**src/rtl/adc_cap_pkg.sv**
```systemverilog
// rtl/adc_cap_pkg.sv - shared types and constants for the ADC capture sequencer
package adc_cap_pkg;

  typedef enum logic [1:0] {
    ST_IDLE = 2'd0,
    ST_ARM  = 2'd1,
    ST_RUN  = 2'd2,
    ST_DONE = 2'd3
  } cap_state_e;

  // Control register bit positions
  localparam int unsigned CTRL_START = 0;
  localparam int unsigned CTRL_ABORT = 1;
  localparam int unsigned CTRL_CONT  = 2;
  localparam int unsigned CTRL_CLR   = 3;
  localparam int unsigned CTRL_TPAT  = 5;

  // Status register field positions
  localparam int unsigned STAT_BUSY     = 0;
  localparam int unsigned STAT_DONE     = 1;
  localparam int unsigned STAT_OVF      = 2;
  localparam int unsigned STAT_PFW      = 3;
  localparam int unsigned STAT_CONT     = 4;
  localparam int unsigned STAT_TPAT     = 5;
  localparam int unsigned STAT_WCNT_LSB = 12;

  localparam logic [7:0] FIFO_PAD = 8'h00;

  // DMA side expects the two 32-bit halves swapped behind an 8-bit pad
  function automatic logic [71:0] fifo_format(input logic [63:0] word);
    return {FIFO_PAD, word[31:0], word[63:32]};
  endfunction

endpackage

```
**src/rtl/adc_cap_packer.sv**
```systemverilog
// rtl/adc_cap_packer.sv - packs four consecutive samples into one word
module adc_cap_packer #(
  parameter int DATA_W = 16
) (
  input  logic                  clk,
  input  logic                  reset,
  input  logic                  clr_i,
  input  logic                  accept_i,
  input  logic [DATA_W-1:0]     sample_i,
  output logic                  word_done_o,
  output logic [4*DATA_W-1:0]   word_o
);

  logic [1:0]          idx_q;
  logic [3*DATA_W-1:0] lanes_q;

  // Hold the first three samples; the fourth is taken straight from the input
  always_ff @(posedge clk or negedge reset) begin
    if (!reset) begin
      idx_q   <= 2'd0;
      lanes_q <= '0;
    end else if (clr_i) begin
      idx_q   <= 2'd0;
      lanes_q <= '0;
    end else if (accept_i) begin
      idx_q <= idx_q + 2'd1;
      case (idx_q)
        2'd0:    lanes_q[DATA_W-1:0]          <= sample_i;
        2'd1:    lanes_q[2*DATA_W-1:DATA_W]   <= sample_i;
        2'd2:    lanes_q[3*DATA_W-1:2*DATA_W] <= sample_i;
        default: ;
      endcase
    end
  end

  assign word_done_o = accept_i && (idx_q == 2'd3);
  assign word_o      = {sample_i, lanes_q};

endmodule

```
**src/rtl/adc_capture_ctrl.sv**
```systemverilog
// rtl/adc_capture_ctrl.sv - burst capture sequencer into the DMA FIFO (option: ADC_CAP_TESTPAT_EN)
module adc_capture_ctrl
  import adc_cap_pkg::*;
#(
  parameter int DATA_W   = 16,
  parameter int LEN_W    = 20,
  parameter int IRQ_HOLD = 16
) (
  input  logic              clk,
  input  logic              reset,
  input  logic [DATA_W-1:0] sample_in,
  input  logic              sample_valid,
  input  logic [31:0]       ctrl_td,
  input  logic              ctrl_tv,
  input  logic [31:0]       len_td,
  input  logic              len_tv,
  output logic [31:0]       status_rd,
  output logic              status_rv,
  output logic              fifowr_en,
  output logic [71:0]       fifodin,
  input  logic              fifofull,
  input  logic              fifoprog_full,
  output logic              user_int_o
);

  localparam int IRQ_W = $clog2(IRQ_HOLD + 1);

  cap_state_e         state_q, state_d;
  logic [LEN_W-1:0]   len_q, wcnt_q;
  logic               cont_q, done_q, ovf_q, pfw_q;
  logic [IRQ_W-1:0]   irq_cnt_q;
  logic               fifowr_en_q, status_rv_q;
  logic [71:0]        fifodin_q;
  logic [31:0]        status_q, status_d;

  logic start_req, abort_req, clr_req;
  logic busy, arm_cyc, run_cyc, done_cyc, idle_start;
  logic accept, word_done, wr_ok, last_word, wrap;
  logic [DATA_W-1:0]   sample_mux;
  logic [4*DATA_W-1:0] word;
  logic unused_bits;

  assign start_req = ctrl_tv & ctrl_td[CTRL_START];
  assign abort_req = ctrl_tv & ctrl_td[CTRL_ABORT];
  assign clr_req   = ctrl_tv & ctrl_td[CTRL_CLR];

`ifdef ADC_CAP_TESTPAT_EN
  logic              tpat_q;
  logic [DATA_W-1:0] ramp_q;

  // Ramp restarts at zero on every arm so each burst begins at sample 0
  always_ff @(posedge clk or negedge reset) begin
    if (!reset)            ramp_q <= '0;
    else if (arm_cyc)      ramp_q <= '0;
    else if (sample_valid) ramp_q <= ramp_q + 1'b1;
  end

  // Test-pattern selection is latched with the start command
  always_ff @(posedge clk or negedge reset) begin
    if (!reset)          tpat_q <= 1'b0;
    else if (idle_start) tpat_q <= ctrl_td[CTRL_TPAT];
  end

  assign sample_mux  = tpat_q ? ramp_q : sample_in;
  assign unused_bits = ^{ctrl_td[31:6], ctrl_td[4], len_td[31:LEN_W]};
`else
  assign sample_mux  = sample_in;
  assign unused_bits = ^{ctrl_td[31:4], len_td[31:LEN_W]};
`endif

  assign accept    = run_cyc && sample_valid && !abort_req;
  assign wr_ok     = word_done && !fifofull;
  assign last_word = wr_ok && ((wcnt_q + LEN_W'(1)) == len_q);
  assign wrap      = last_word && cont_q;

  adc_cap_packer #(.DATA_W(DATA_W)) u_packer (
    .clk         (clk),
    .reset       (reset),
    .clr_i       (arm_cyc),
    .accept_i    (accept),
    .sample_i    (sample_mux),
    .word_done_o (word_done),
    .word_o      (word)
  );

  // FSM state register
  always_ff @(posedge clk or negedge reset) begin
    if (!reset) state_q <= ST_IDLE;
    else        state_q <= state_d;
  end

  // FSM next state; abort outranks start and end-of-burst
  always_comb begin
    state_d = state_q;
    case (state_q)
      ST_IDLE: if (start_req && !abort_req) state_d = (len_q == '0) ? ST_DONE : ST_ARM;
      ST_ARM:  state_d = abort_req ? ST_IDLE : ST_RUN;
      ST_RUN:  begin
        if (abort_req)                state_d = ST_IDLE;
        else if (last_word && !cont_q) state_d = ST_DONE;
      end
      ST_DONE: state_d = ST_IDLE;
      default: state_d = ST_IDLE;
    endcase
  end

  // FSM outputs decoded from the current state
  always_comb begin
    busy       = (state_q == ST_ARM) || (state_q == ST_RUN);
    arm_cyc    = (state_q == ST_ARM);
    run_cyc    = (state_q == ST_RUN);
    done_cyc   = (state_q == ST_DONE);
    idle_start = (state_q == ST_IDLE) && start_req && !abort_req;
  end

  // Burst configuration: length only while idle, mode latched at start
  always_ff @(posedge clk or negedge reset) begin
    if (!reset) begin
      len_q  <= '0;
      cont_q <= 1'b0;
    end else begin
      if (len_tv && state_q == ST_IDLE) len_q <= len_td[LEN_W-1:0];
      if (idle_start)                   cont_q <= ctrl_td[CTRL_CONT];
    end
  end

  // Written-word counter; dropped words never count
  always_ff @(posedge clk or negedge reset) begin
    if (!reset)          wcnt_q <= '0;
    else if (idle_start) wcnt_q <= '0;
    else if (wr_ok)      wcnt_q <= wrap ? '0 : wcnt_q + LEN_W'(1);
  end

  // Sticky status flags; a set in the same cycle as clear wins
  always_ff @(posedge clk or negedge reset) begin
    if (!reset) begin
      done_q <= 1'b0;
      ovf_q  <= 1'b0;
      pfw_q  <= 1'b0;
    end else begin
      if (clr_req) begin
        done_q <= 1'b0;
        ovf_q  <= 1'b0;
        pfw_q  <= 1'b0;
      end
      if (state_d == ST_DONE)        done_q <= 1'b1;
      if (word_done && fifofull)     ovf_q  <= 1'b1;
      if (run_cyc && fifoprog_full)  pfw_q  <= 1'b1;
    end
  end

  // FIFO write port, registered one cycle behind word completion
  always_ff @(posedge clk or negedge reset) begin
    if (!reset) begin
      fifowr_en_q <= 1'b0;
      fifodin_q   <= '0;
    end else begin
      fifowr_en_q <= wr_ok;
      if (wr_ok) fifodin_q <= fifo_format(word);
    end
  end

  // Interrupt hold counter, reloaded on every burst end
  always_ff @(posedge clk or negedge reset) begin
    if (!reset)                irq_cnt_q <= '0;
    else if (done_cyc || wrap) irq_cnt_q <= IRQ_W'(IRQ_HOLD);
    else if (irq_cnt_q != '0)  irq_cnt_q <= irq_cnt_q - IRQ_W'(1);
  end

  // Status word assembled from live state
  always_comb begin
    status_d                              = '0;
    status_d[STAT_BUSY]                   = busy;
    status_d[STAT_DONE]                   = done_q;
    status_d[STAT_OVF]                    = ovf_q;
    status_d[STAT_PFW]                    = pfw_q;
    status_d[STAT_CONT]                   = cont_q;
    status_d[STAT_WCNT_LSB +: LEN_W]      = wcnt_q;
`ifdef ADC_CAP_TESTPAT_EN
    status_d[STAT_TPAT]                   = tpat_q;
`endif
  end

  // Registered status snapshot
  always_ff @(posedge clk or negedge reset) begin
    if (!reset) begin
      status_q    <= '0;
      status_rv_q <= 1'b0;
    end else begin
      status_q    <= status_d;
      status_rv_q <= 1'b1;
    end
  end

  assign status_rd  = status_q;
  assign status_rv  = status_rv_q;
  assign fifowr_en  = fifowr_en_q;
  assign fifodin    = fifodin_q;
  assign user_int_o = (irq_cnt_q != '0);

endmodule

```
**config.mk**
```make
export PLATFORM = asap7
export DESIGN_NAME = adc_capture_ctrl
export DESIGN_NICKNAME = d
export VERILOG_FILES = /design/src/rtl/adc_cap_pkg.sv /design/src/rtl/adc_cap_packer.sv /design/src/rtl/adc_capture_ctrl.sv
export SDC_FILE = /design/constraint.sdc
export NUM_CORES = 1
export LEC_CHECK = 0
export BUFFER_PORTS_ARGS = -buffer_cell BUFx2_ASAP7_75t_R
export CAP_MARGIN = 20
export CELL_PAD_IN_SITES_DETAIL_PLACEMENT = 1
export CELL_PAD_IN_SITES_GLOBAL_PLACEMENT = 1
export CORE_ASPECT_RATIO = 0.5
export CORE_MARGIN = 2
export CORE_UTILIZATION = 41
export CORNER = TC
export DETAILED_ROUTE_END_ITERATION = 12
export MAX_ROUTING_LAYER = M5
export PLACE_DENSITY = 0.77
export SLEW_MARGIN = 20
export SYNTH_ARGS = -nofsm -noshare
export SYNTH_HDL_FRONTEND = slang
export SYNTH_SLANG_ARGS = --single-unit
```
**constraint.sdc**
```tcl
# times in ps, capacitances in fF
create_clock -name clk -period 440 [get_ports clk]
set_input_delay 0 -clock clk [delete_from_list [all_inputs] [get_ports clk]]
set_output_delay 0 -clock clk [all_outputs]
set_load 5 [all_outputs]
```
; After elaboration in Yosys (flattened, before gate mapping)
; Index checks and enable logic that the tools add are counted.
[totals]
reg_bits = 192
elab_cells = 86
in_bits = 87
output_inout_bits = 107
[classes]
bitwise = 3
n_mux = 22
addsub = 3
n_reduce_logical = 34
eq_ne = 8
[op_table]
columns = operator, n
row1 = two-way mux 48 bit, 2
row2 = two-way mux 20 bit, 3
row3 = two-way mux 16 bit, 3
row4 = "adder 20 x 1 -> 20 bit, second input constant", 1
row5 = == test 20 bit, 1
row6 = logical NOT 20 bit, 1
row7 = nonzero test 2 bit, 9
row8 = two-way mux 2 bit, 7
row9 = logical AND 1 bit, 13
row10 = "== test 2 bit, second input constant", 5
row11 = two-way mux 5 bit, 2
row12 = one-hot mux 2 bit (4 select lines), 1
row13 = AND reduction 2 bit, 3
row14 = nonzero test 5 bit, 1
row15 = "subtractor 5 x 1 -> 5 bit, second input constant", 1
row16 = "== test 2 x 1 -> 1 bit, second input constant", 2
row17 = logical NOT 2 bit, 2
row18 = two-way mux 1 bit, 4
row19 = AND 1 bit, 3
row20 = logical NOT 1 bit, 3
row21 = "adder 2 x 1 -> 2 bit, second input constant", 1
row22 = logical OR 1 bit, 2

; Depth between registers and ports, before layout
; Gate-level depths: netlist of run 1.
[logic_depth]
word_depth = 12
mapped_depth = 13
ltp_nobuf = 10

; By module
; Synthesis of run 1 repeated with hierarchy kept, for this count alone.
[unflattened]
hier_cells = 993
hier_area_um2 = 139.910
[modules_own_cells]
columns = mod, cells_each, instances, seq_area_each_um2, area_per_inst_um2
row1 = adc_capture_ctrl, 681, 1, 53.829, 99.494
row2 = adc_cap_packer, 312, 1, 18.954, 40.416

; Least setup slack after synthesis of run 1
; OpenSTA, ideal clock, no wires.
[synth_path]
path_kind = reg-to-reg
start = register wcnt_q[5]
end = register irq_cnt_q[4]
t_required_ps = 421.5
n_path_buf = 4
setup_ps = 18.5
period_less_slack_ps = 456.6
stages_incl_launch_ff = 13
setup_slack_ps = -16.6
arrival_ps = 438.1
path_cell_list = DFFASRHQNx1 OR5x1 BUFx3 OR3x1 BUFx6f OR3x1 OA211x2 OR3x1 OR5x1 BUFx6f BUFx12f OA211x2 INVx2
[synth_via]
elab_chain_cells = 6
word_cells_on_any_way = 7
cone_classes = add/sub: 1 / eq/ne: 1 / mux: 1 / reduce/logical: 4
[synth_lines]
columns = item, line_no
row1 = "start, declared", adc_capture_ctrl.sv:29  ; logic [LEN_W-1:0] len_q, wcnt_q;
row2 = "start signal, assigned", adc_capture_ctrl.sv:131  ; else if (wr_ok) wcnt_q <= wrap ? '0 : wcnt_q + LEN_W'(1);
row3 = adder 20 x 1 -> 20 bit (*), adc_capture_ctrl.sv:73  ; assign last_word = wr_ok && ((wcnt_q + LEN_W'(1)) == len_q);
row4 = == test 20 bit (*), adc_capture_ctrl.sv:73
row5 = logical AND 1 bit (*), adc_capture_ctrl.sv:73
row6 = logical AND 1 bit (*), adc_capture_ctrl.sv:74  ; assign wrap = last_word && cont_q;
row7 = logical OR 1 bit (*), adc_capture_ctrl.sv:166  ; else if (done_cyc || wrap) irq_cnt_q <= IRQ_W'(IRQ_HOLD);
row8 = two-way mux 5 bit or nonzero test 2 bit (tied branches), -
row9 = "end signal, assigned", adc_capture_ctrl.sv:166
row10 = "end signal, assigned", adc_capture_ctrl.sv:167  ; else if (irq_cnt_q != '0) irq_cnt_q <= irq_cnt_q - IRQ_W'(1);
row11 = "end, declared", adc_capture_ctrl.sv:31  ; logic [IRQ_W-1:0] irq_cnt_q;
; Mark *: on every way between the ends. The rest lies on a longest branch, timed or not.
; A chain may end at the register's enable or synchronous reset.

; Worst setup path in the final report of run 1
[layout_path]
start = register wcnt_q[3]
end = register wcnt_q[19]
[layout_via]
elab_chain_cells = 7
[layout_lines]
columns = item, line_no
row1 = adder 20 x 1 -> 20 bit (*), "adc_capture_ctrl.sv:73, adc_capture_ctrl.sv:131"
row2 = == test 20 bit, adc_capture_ctrl.sv:73
row3 = logical AND 1 bit, adc_capture_ctrl.sv:73
row4 = logical AND 1 bit, adc_capture_ctrl.sv:74
row5 = two-way mux 20 bit (*) (2 in series), adc_capture_ctrl.sv:131
row6 = two-way mux 20 bit (*), adc_capture_ctrl.sv:130  ; else if (idle_start) wcnt_q <= '0;
; Mark *: on every way between the ends. The rest lies on a longest branch, timed or not. The select of a mux whose other input is x is not followed.

==> metrics, run 1 <==
design area 176.2 sq um; n_diodes 0; P_leak 138.4 nW; Cells after DPL 1325; Min-Delay Path Class in2reg; WL/cell 2.177 microns; most common cell after layout, fill and taps aside BUFx2; Unique masters post-synth 38; worst skew pair latency 82 ps; synth-to-layout area growth 32.83%; row count 46; Layout Nets 1501; CORE AREA 315.2 sq um; number of clock sinks 192; most frequent cells in the layout 314 x BUFx2, 193 x TIEHIx1, 192 x DFFASRHQNx1, 162 x INVx1, 82 x AO21x1; PwrDens 9121 nW/um^2; peak supply drop 0.003863 V; DP Area 153.8 sq um; clk slew on worst S/H paths 16 ps; worst-margin pin slew 147.2 ps; I/O Buffers 138; crit path DAT 512 ps; largest net degree at the start of global routing 124; routed wire length 3359 microns; Die Y 16.72 microns; Min Clock Period, post-route 439.1 ps; Critical Path Sink Type flop; Hold Slack 5.368 ps; die footprint 492.0 sq um; synth warn 1; status complete, no violations; setup violators final 0; worst relative slew slack 54.01%; fraction of layout cells with a size suffix above 1 39.03%; Synth area leaders DFFASRHQNx1 55%, AO21x1 5.4%, INVx1 5.3%, NAND2x1 4.9%, OA21x2 4.3%; DP HPWL 2223 microns; FMAX 2277 MHz; Worst EP required 513 ps; RSZ-0062 raised after global routing true; first-pass GRT wire length 5165 microns; Hold Vio Cnt, Final 0; Critical-path top delay cell DFFASRHQNx1; die width 29.43 microns; drt via density 6.441; # DRC 0; skew final 7.693 ps; average cell area after synthesis 0.1488 sq um; CTS buffer count 17; CP Cell Sequence OR5x1 -> BUFx3 -> OR4x1 -> OA21x2 -> OA211x2 -> OR3x1 -> OR5x1 -> BUFx3 -> AND5x1 -> AO21x2; MaxCap Viol Count 0; GPL Wtd Cong 0.6272; Largest delay share family, worst path simple AND/OR/NAND/NOR gates; slowest stage delay, CP 62 ps; Synth area leader DFFASRHQNx1; CTS tree built; FF+latch count, synth 192; Initial Util 42.07%; top-area cell type share of the netlist area 54.88%; via count 9939; Max Slew Vio Count 0; CP max FO 9; crit path kind reg2reg; Root Driver BUFx8; final non-filler cell total 1543; Mapped Cells 891; IO Pins 194; first drt pass iteration count 5; critical path buffer and inverter count 2; mapped cell area 132.6 sq um; GRT Util Overall 10.63%; clk buf depth 2; Final Cycle Share 99.79%; overall power 1.607 mW; number of global-route vias before repair 9896; critical path startpoint category flop; Final ANT Viol Nets 0; total gr overflow 0; depth of the CTS H-tree 4; sequential fraction of the synthesis area 54.88%; 1st-iter DRT viols 217
through the flow:
step	TNS (ps)	setup WS, ps	util [%]
floorplan	-8.031	-8.031	-
global placement	0	6.372	48.71
detailed placement	0	2.731	48.81
CTS	-0.5683	-0.5683	55.31
global route	-29.12	-8.331	55.88
finish	0	0.9208	55.88
cell type report:
cell class / instances / area, sq um
Fill cell: 2286 / 139.1
Sequential cell: 192 / 72.78
Multi-Input combinational cell: 473 / 48.20
Timing Repair Buffer: 358 / 28.08
Tie cell: 208 / 9.098
Inverter: 164 / 7.232
Clock buffer: 19 / 5.686
Tap cell: 116 / 3.383
Clock inverter: 13 / 1.691
flip-flops by register name, indices dropped and copies added (netlist names):
signal            cells
u_packer.idx_q        2
fifodin              64
pfw_q                 1
len_q                20
status_rv             1
cont_q                1
fifowr_en             1
ovf_q                 1
state_q               2
done_q                1
irq_cnt_q             5
wcnt_q               20
status_rd            25
u_packer.lanes_q     48
timing repair:
action,in CTS,in global routing
setup buffers,1,5
cloned,0,1
hold buffers,177,1
setup endpoints to repair,6,28
pin swaps,3,10
hold endpoints to repair,179,7
layer usage:
metal / vias up / part of all wire (%) / wire (microns) / track usage (%)
M4: 160 / 7.4 / 247 / 2.385
M2: 5551 / 33 / 1125 / 15.81
M3: 541 / 55 / 1834 / 18.61
M5: 0 / 4.6 / 153 / 2.613
M7: - / 0 / 0 / -
M1: 3687 / - / - / -
M6: 0 / 0 / 0 / -
Yosys cell counts (all sizes together):
master	n
NOR2	34
OAI21	2
OA21	56
XOR2	5
TIELO	1
XNOR2	27
AND4	8
OR2	11
AND3	50
OAI22	1
AO21	84
AO32	10
AO221	1
OA22	5
BUF	60
AO22	5
NOR3	4
DFFASRHQN	192
AOI21	2
AOI211	2
AND5	10
INV	164
OR5	3
TIEHI	1
OR4	8
OA31	1
AO31	1
AND2	29
OA211	21
NAND3	3
NAND2	75
OR3	15
worst register-to-register path, stage delays in order (launching register included):
cell         delay (ps)
DFFASRHQNx1          62
OR5x1                57
BUFx3                28
OR4x1                46
OA21x2               30
OA211x2              34
OR3x1                30
OR5x1                56
BUFx3                34
AND5x1               29
AO21x2               24
kinds of logic (layout without fill, tap and decap cells):
logic type | count (synthesis) | in the layout | synth area share (%)
xor+xnor | 32 | 32 | 3.870
other cells | 2 | 208 | 0.06596
buf+inv | 224 | 554 | 9.004
flops | 192 | 192 | 54.88
compound gates | 191 | 191 | 14.84
simple gates | 250 | 250 | 17.34
where the power goes:
group,switching (mW),internal (mW)
registers,0.0813,0.529
logic,0.247,0.232
clock network,0.227,0.290
total,0.556,1.05
worst paths after layout:
check                                      start                 endpoint  slack (ps)  cells after the start
setup / recovery           wcnt_q[3]$_DFFE_PN0P_   wcnt_q[19]$_DFFE_PN0P_         0.9                     10
hold / removal                           ctrl_tv     state_q[1]$_DFF_PN0_           5                      6
setup reg to reg           wcnt_q[3]$_DFFE_PN0P_   wcnt_q[19]$_DFFE_PN0P_         0.9                     10
hold reg to reg               done_q$_DFFE_PN0P_   status_rd[1]$_DFF_PN0_          46                      1
max in group asynchronous                  reset   wcnt_q[13]$_DFFE_PN0P_         358                      7
min in group asynchronous                  reset  fifodin[50]$_DFFE_PN0P_           8                      6
(Power assumes the default switching activity.)
==> run 2: changes to the inputs <==
Settings changed: CORE_UTILIZATION 41 to 45, PLACE_DENSITY 0.77 to 0.8.
Clock period 440 ps to 450 ps, I/O delays scaled along.
==> metrics, run 2 (synthesized netlist as in run 1, its figures left out) <==
Min Clock Period, post-route 450.6 ps (+11.53 ps); most frequent CP cell OA211x2; drt via density 6.645 (+3.2%); IO Pins 194 (unchanged); most frequent cells in the layout 319 x BUFx2, 193 x TIEHIx1, 192 x DFFASRHQNx1, 162 x INVx1, 82 x AO21x1; clk buf depth 2 (unchanged); Critical Path Sink Type flop; 1st-iter DRT viols 251 (+16%); CTS buffer count 17 (unchanged); status finished with violations; total gr overflow 0 (unchanged); DP Area 152.9 sq um (-0.59%); Total Neg Setup Slack -0.6127 ps (-0.6127 ps); Die Y 16.14 microns (-3.5%); worst-margin pin slew 307.7 ps (+160.6 ps); setup violators final 1 (+1); reg2reg start wcnt_q[3]$_DFFE_PN0P_; most common cell after layout, fill and taps aside BUFx2; Min-Delay Path Class in2reg; max FFs per register 64 (unchanged); fraction of layout cells with a size suffix above 1 39.19% (+0.16 points); row count 44 (-4.3%); layout filler cell count 2134 (-6.6%); Worst EP required 510 ps (-3 ps); worst skew pair latency 83 ps (about the same); Max Slew Vio Count 0 (unchanged); Layout Nets 1508 (+0.47%); CP startpoint wcnt_q[3]$_DFFE_PN0P_; # DRC 0 (unchanged); WL/cell 2.281 microns (+4.8%); depth of the CTS H-tree 4 (unchanged); via count 10114 (+1.8%); final non-filler cell total 1522 (-1.4%); number of global-route vias before repair 9836 (-0.61%); P_leak 137.5 nW (-0.65%); slowest stage delay, CP 74 ps (+12 ps); design area 174.8 sq um (-0.79%); CTS tree built; Hold Vio Cnt, Final 0 (unchanged); Final ANT Viol Nets 0 (unchanged); Final Cycle Share 100.1% (+0.35 points); clk slew on worst S/H paths 14 ps (-2 ps); DP HPWL 2175 microns (-2.1%); Initial Util 46.14% (+4.1 points); MaxCap Viol Count 0 (unchanged); Critical-path top delay cell OR5x2; routed wire length 3471 microns (+3.3%); die width 28.28 microns (-3.9%); skew final 8.580 ps (+0.8866 ps); crit path DAT 510 ps (-2 ps); Worst Reg-to-Reg Cells 10 (unchanged); crit path kind reg2reg; CP Cell Sequence OR5x1 -> BUFx3 -> OR4x1 -> OA21x2 -> OA211x2 -> OR3x1 -> OR5x2 -> BUFx6f -> OA211x2 -> INVx2; violated checks setup timing; CP Capture Point irq_cnt_q[4]$_DFFE_PN0P_; GPL Wtd Cong 0.6292 (+0.32%); worst relative slew slack 3.832% (-50 points); CP max FO 6 (-3); largest net degree at the start of global routing 133 (+7.3%); GRT Util Overall 11.78% (+1.2 points); critical path startpoint category flop; register area 72.78 sq um (unchanged); setup slack after layout -0.6127 ps (-1.533 ps); RSZ-0062 raised after global routing true; first drt pass iteration count 4 (-1); number of clock sinks 192 (unchanged); PwrDens 9125 nW/um^2 (about the same); I/O Buffers 138 (unchanged); Root Driver BUFx8; CORE AREA 287.4 sq um (-8.8%); n_diodes 0 (unchanged); die footprint 456.4 sq um (-7.3%); first-pass GRT wire length 5279 microns (+2.2%); Hold Slack 2.425 ps (-2.943 ps); synth-to-layout area growth 31.78%; peak supply drop 0.003307 V (-14%); Cells after DPL 1298 (-2.0%); area of the multi-input gates 47.90 sq um (-0.64%); r2r endpoint irq_cnt_q[4]$_DFFE_PN0P_; FMAX 2219 MHz (-2.6%); Post-Route Utilization 60.81% (+4.9 points); flop2flop setup slack -0.6 ps (-2 ps)
[run 2: cell types whose count changed in the layout (fill, tap and decap cells not counted), moves of 2 or more]
cell and change:
BUFx3 +11, BUFx2 +5, BUFx10 +4, BUFx6f -4
INVx4 -4, CKINVDCx6p67 -2
[run 2: repair_timing]
action,in CTS,in global routing
gates cloned,0,2
hold endpoints to repair,192,0
hold buffers,178,0
endpoints found under the setup margin,7,9
setup buffers,0,12
pin swaps,0,5
[run 2: stage by stage]
step	power [mW]	setup slack [ps]
2_1_floorplan	0.9247	1.969
3_3_place_gp	1.010	3.897
3_5_place_dp	1.019	1.268
4_1_cts	1.592	3.446
5_1_grt	1.641	-6.191
6_report	1.595	-0.6127
[run 2: final cells by class]
type                    count  area share (%)
repair buffers            365           15.93
tie cells                 208           5.206
flip-flops and latches    192           41.65
multi-input cells         473           27.40
clock buffers              27           3.946
clock inverters             5          0.2586
inverters                 164           4.138
well taps                  88           1.468
[run 2: power by group]
group	leakage (nW)	internal, mW	total [mW]	switching, mW
logic	97.4	0.225	0.468	0.244
registers	29.0	0.518	0.597	0.0792
clock network	11.2	0.324	0.530	0.206
total	138	1.07	1.59	0.529
[run 2: critical path, delay by kind of cell, from the launching register on]
family | cells | cell delay [ps]
simple gates | 4 | 203
compound gates | 3 | 100
buf+inv | 3 | 62
flops | 1 | 62
[run 2: worst min-delay path by stage]
stage	cells after the start	to	slack, ps	start
final	3	len_q[17]$_DFFE_PN0P_	2	len_tv
after global placement	2	len_q[19]$_DFFE_PN0P_	25	len_td[19]
after global routing	6	u_packer.lanes_q[29]$_DFFE_PN0P_	5	sample_in[13]
after CTS	3	len_q[17]$_DFFE_PN0P_	1	len_tv
after floorplan	0	cont_q$_DFFE_PN0P_	-21	reset
after detailed placement	2	len_q[19]$_DFFE_PN0P_	25	len_td[19]
[run 2: per-layer routing]
metal	routed length (microns)	global-route usage [%]
M7	0	-
M4	244	2.196
M6	0	-
M2	1151	17.82
M5	151	2.771
M3	1924	20.88
==> run 3: changes to the inputs <==
Settings changed: ABC_AREA from default to 1.
==> metrics, run 3 <==
routed wire length 3465 microns (-0.17%); Total Neg Setup Slack 0 ps (+0.6127 ps); GRT M4 Usage 2.400% (+0.20 points); CTS tree built; Max Slew Vio Count 0 (unchanged); GRT Util Overall 11.70% (-0.089 points); number of clock sinks 192 (unchanged); most common cell in the netlist DFFASRHQNx1; Final ANT Viol Nets 0 (unchanged); Synth area leader DFFASRHQNx1; synth-to-layout area growth 27.67%; WL/cell 2.227 microns (-2.4%); Critical Path Sink Type flop; P_leak 127.7 nW (-7.2%); depth of the CTS H-tree 4 (unchanged); Final Cycle Share 94.84% (-5.3 points); average cell area after synthesis 0.1428 sq um (-4.1%); FMAX 2343 MHz (+5.6%); CORE AREA 302.5 sq um (+5.2%); Synth area leaders DFFASRHQNx1 52%, NOR2x1 9.3%, OAI21x1 7.6%, AO21x1 5.7%, INVx1 5.6%; fraction of layout cells with a size suffix above 1 26.33% (-13 points); worst skew pair latency 84 ps (+2 ps); Main synth FF type DFFASRHQNx1; RSZ-0062 raised after global routing false; top cells by count, synth 192 x DFFASRHQNx1, 181 x INVx1, 149 x NOR2x1; skew final 10.75 ps (+2.173 ps); Min-Delay Path Class in2async; largest net degree at the start of global routing 129 (-3.0%); Unique masters post-synth 29 (-24%); crit path kind reg2reg; worst-margin pin slew 182.9 ps (-124.8 ps); sequential fraction of the synthesis area 51.91% (-3.0 points); number of global-route vias before repair 9920 (+0.85%); mapped cell area 140.2 sq um (+5.7%); pre-CTS setup slack 20.21 ps (+18.94 ps); DP HPWL 2303 microns (+5.9%); die width 28.96 microns (+2.4%); DP Area 159.5 sq um (+4.3%); Die Y 16.48 microns (+2.1%); MaxCap Viol Count 0 (unchanged); GPL Wtd Cong 0.6438 (+2.3%); IO Pins 194 (unchanged); clk buf depth 2 (unchanged); critical path startpoint category flop; setup violators final 0 (-1); crit path DAT 487 ps (-24 ps); drt via density 6.414 (-3.5%); die footprint 477.4 sq um (+4.6%); # DRC 0 (unchanged); Hold Vio Cnt, Final 0 (unchanged); top-area cell type share of the netlist area 51.91% (-3.0 points); setup slack after layout 23.22 ps (+23.83 ps); peak supply drop 0.003397 V (+2.7%); most common cell after layout, fill and taps aside BUFx2; Root Driver BUFx8; n_diodes 0 (unchanged); Hold Slack 1.699 ps (-0.7260 ps); 1st-iter DRT viols 217 (-14%); Initial Util 46.36% (+0.21 points); Mapped Cells 982 (+10%); first drt pass iteration count 4 (unchanged); synth warn 1 (unchanged); I/O Buffers 138 (unchanged); first-pass GRT wire length 5372 microns (+1.8%); design area 179.0 sq um (+2.4%); routing usage on M3 21.19% (+0.32 points); M2 Use GR 16.92% (-0.90 points); CP max FO 7 (+1); clk slew on worst S/H paths 16 ps (+2 ps); status complete, no violations; PwrDens 9785 nW/um^2 (+7.2%); CTS buffer count 17 (unchanged); max FFs per register 64 (unchanged); Min Clock Period, post-route 426.8 ps (-23.83 ps); Worst EP required 510 ps (about the same); via count 9980 (-1.3%); FF+latch count, synth 192 (unchanged); Layout Nets 1540 (+2.1%); asr flop ratio synth 100.0% (unchanged); most frequent cells in the layout 279 x BUFx2, 193 x TIEHIx1, 192 x DFFASRHQNx1, 181 x INVx1, 148 x NOR2x1; row count 45 (+2.3%); grt peak-use layer M3; worst relative slew slack 42.84% (+39 points); total gr overflow 0 (unchanged)
==> run 3: changes by cell type after synthesis, moves of 19 or more <==
cell | previous run | this run
OR3x1 | 15 | 49
OA21x2 | 56 | 5
XNOR2x2 | 27 | 6
OA211x2 | 21 | 0
INVx1 | 162 | 181
OAI21x1 | 2 | 91
NOR2x1 | 34 | 149
AND3x1 | 50 | 5
==> run 3: worst paths after layout <==
check | from | end | slack [ps] | cells past startpoint
hold reg to reg | ovf_q$_DFFE_PN0P_ | status_rd[2]$_DFF_PN0_ | 42 | 1
hold / removal | reset | status_rd[22]$_DFF_PN0_ | 2 | 6
setup / recovery | wcnt_q[1]$_DFFE_PN0P_ | wcnt_q[16]$_DFFE_PN0P_ | 23 | 13
min in group clk | len_td[8] | len_q[8]$_DFFE_PN0P_ | 5 | 6
setup reg to reg | wcnt_q[1]$_DFFE_PN0P_ | wcnt_q[16]$_DFFE_PN0P_ | 23 | 13
max in group asynchronous | reset | fifodin[59]$_DFFE_PN0P_ | 355 | 7
==> run 3: area by class of cell <==
cell class | count | area, sq um
flip-flops and latches | 192 | 72.78
multi-input cells | 549 | 55.07
tie cells | 208 | 9.098
repair buffers | 299 | 23.14
well taps | 90 | 2.624
clock inverters | 12 | 2.231
inverters | 186 | 8.209
fillers | 2224 | 123.4
clock buffers | 20 | 5.861
==> run 3: report_power, final <==
group / switching, mW / total [mW] / internal [mW]
registers: 0.104 / 0.695 / 0.591
clock network: 0.233 / 0.527 / 0.294
logic: 0.312 / 0.529 / 0.217
total: 0.649 / 1.75 / 1.10
==> run 3: what timing repair did <==
action                                  4_1_cts  5_1_grt
hold endpoints to repair                    183        0
hold buffers                                143        0
setup buffers                                 0        0
endpoints found under the setup margin        0        5
==> run 3: cells by family (layout without fill, tap and decap cells) <==
family | Yosys count | count (layout) | share of synthesized area [%]
compound gates | 206 | 206 | 15.21
xor+xnor | 21 | 21 | 2.412
buf+inv | 239 | 517 | 8.797
flops | 192 | 192 | 51.91
other cells | 2 | 208 | 0.06239
simple gates | 322 | 322 | 21.61
==> run 3: metrics by stage <==
stage / cells / util, % / power, mW
detailed placement: 1379 / 52.72 / 1.202
global placement: 1379 / 52.72 / 1.191
finish: 1556 / 59.19 / 1.752
floorplan: 1188 / - / 1.077
CTS: 1554 / 58.88 / 1.757
global route: 1556 / 59.19 / 1.806
==> run 3: worst max-delay path, stage by stage, from the launching register on <==
cell	delay [ps]
DFFASRHQNx1	68
NOR2x2	33
NAND2x2	39
NOR2x2	34
NAND2x1	31
INVx1	15
NOR2x1	13
XOR2x2	28
NAND2x1	12
NOR2x1	17
NAND3x1	20
OAI21x1	36
BUFx3	41
OAI21x1	15
==> run 3: metal layers <==
layer	routed length [microns]	part of all wire [%]
M5	162	4.7
M7	0	0
M4	210	6.1
M2	1146	33
M6	0	0
M3	1945	56
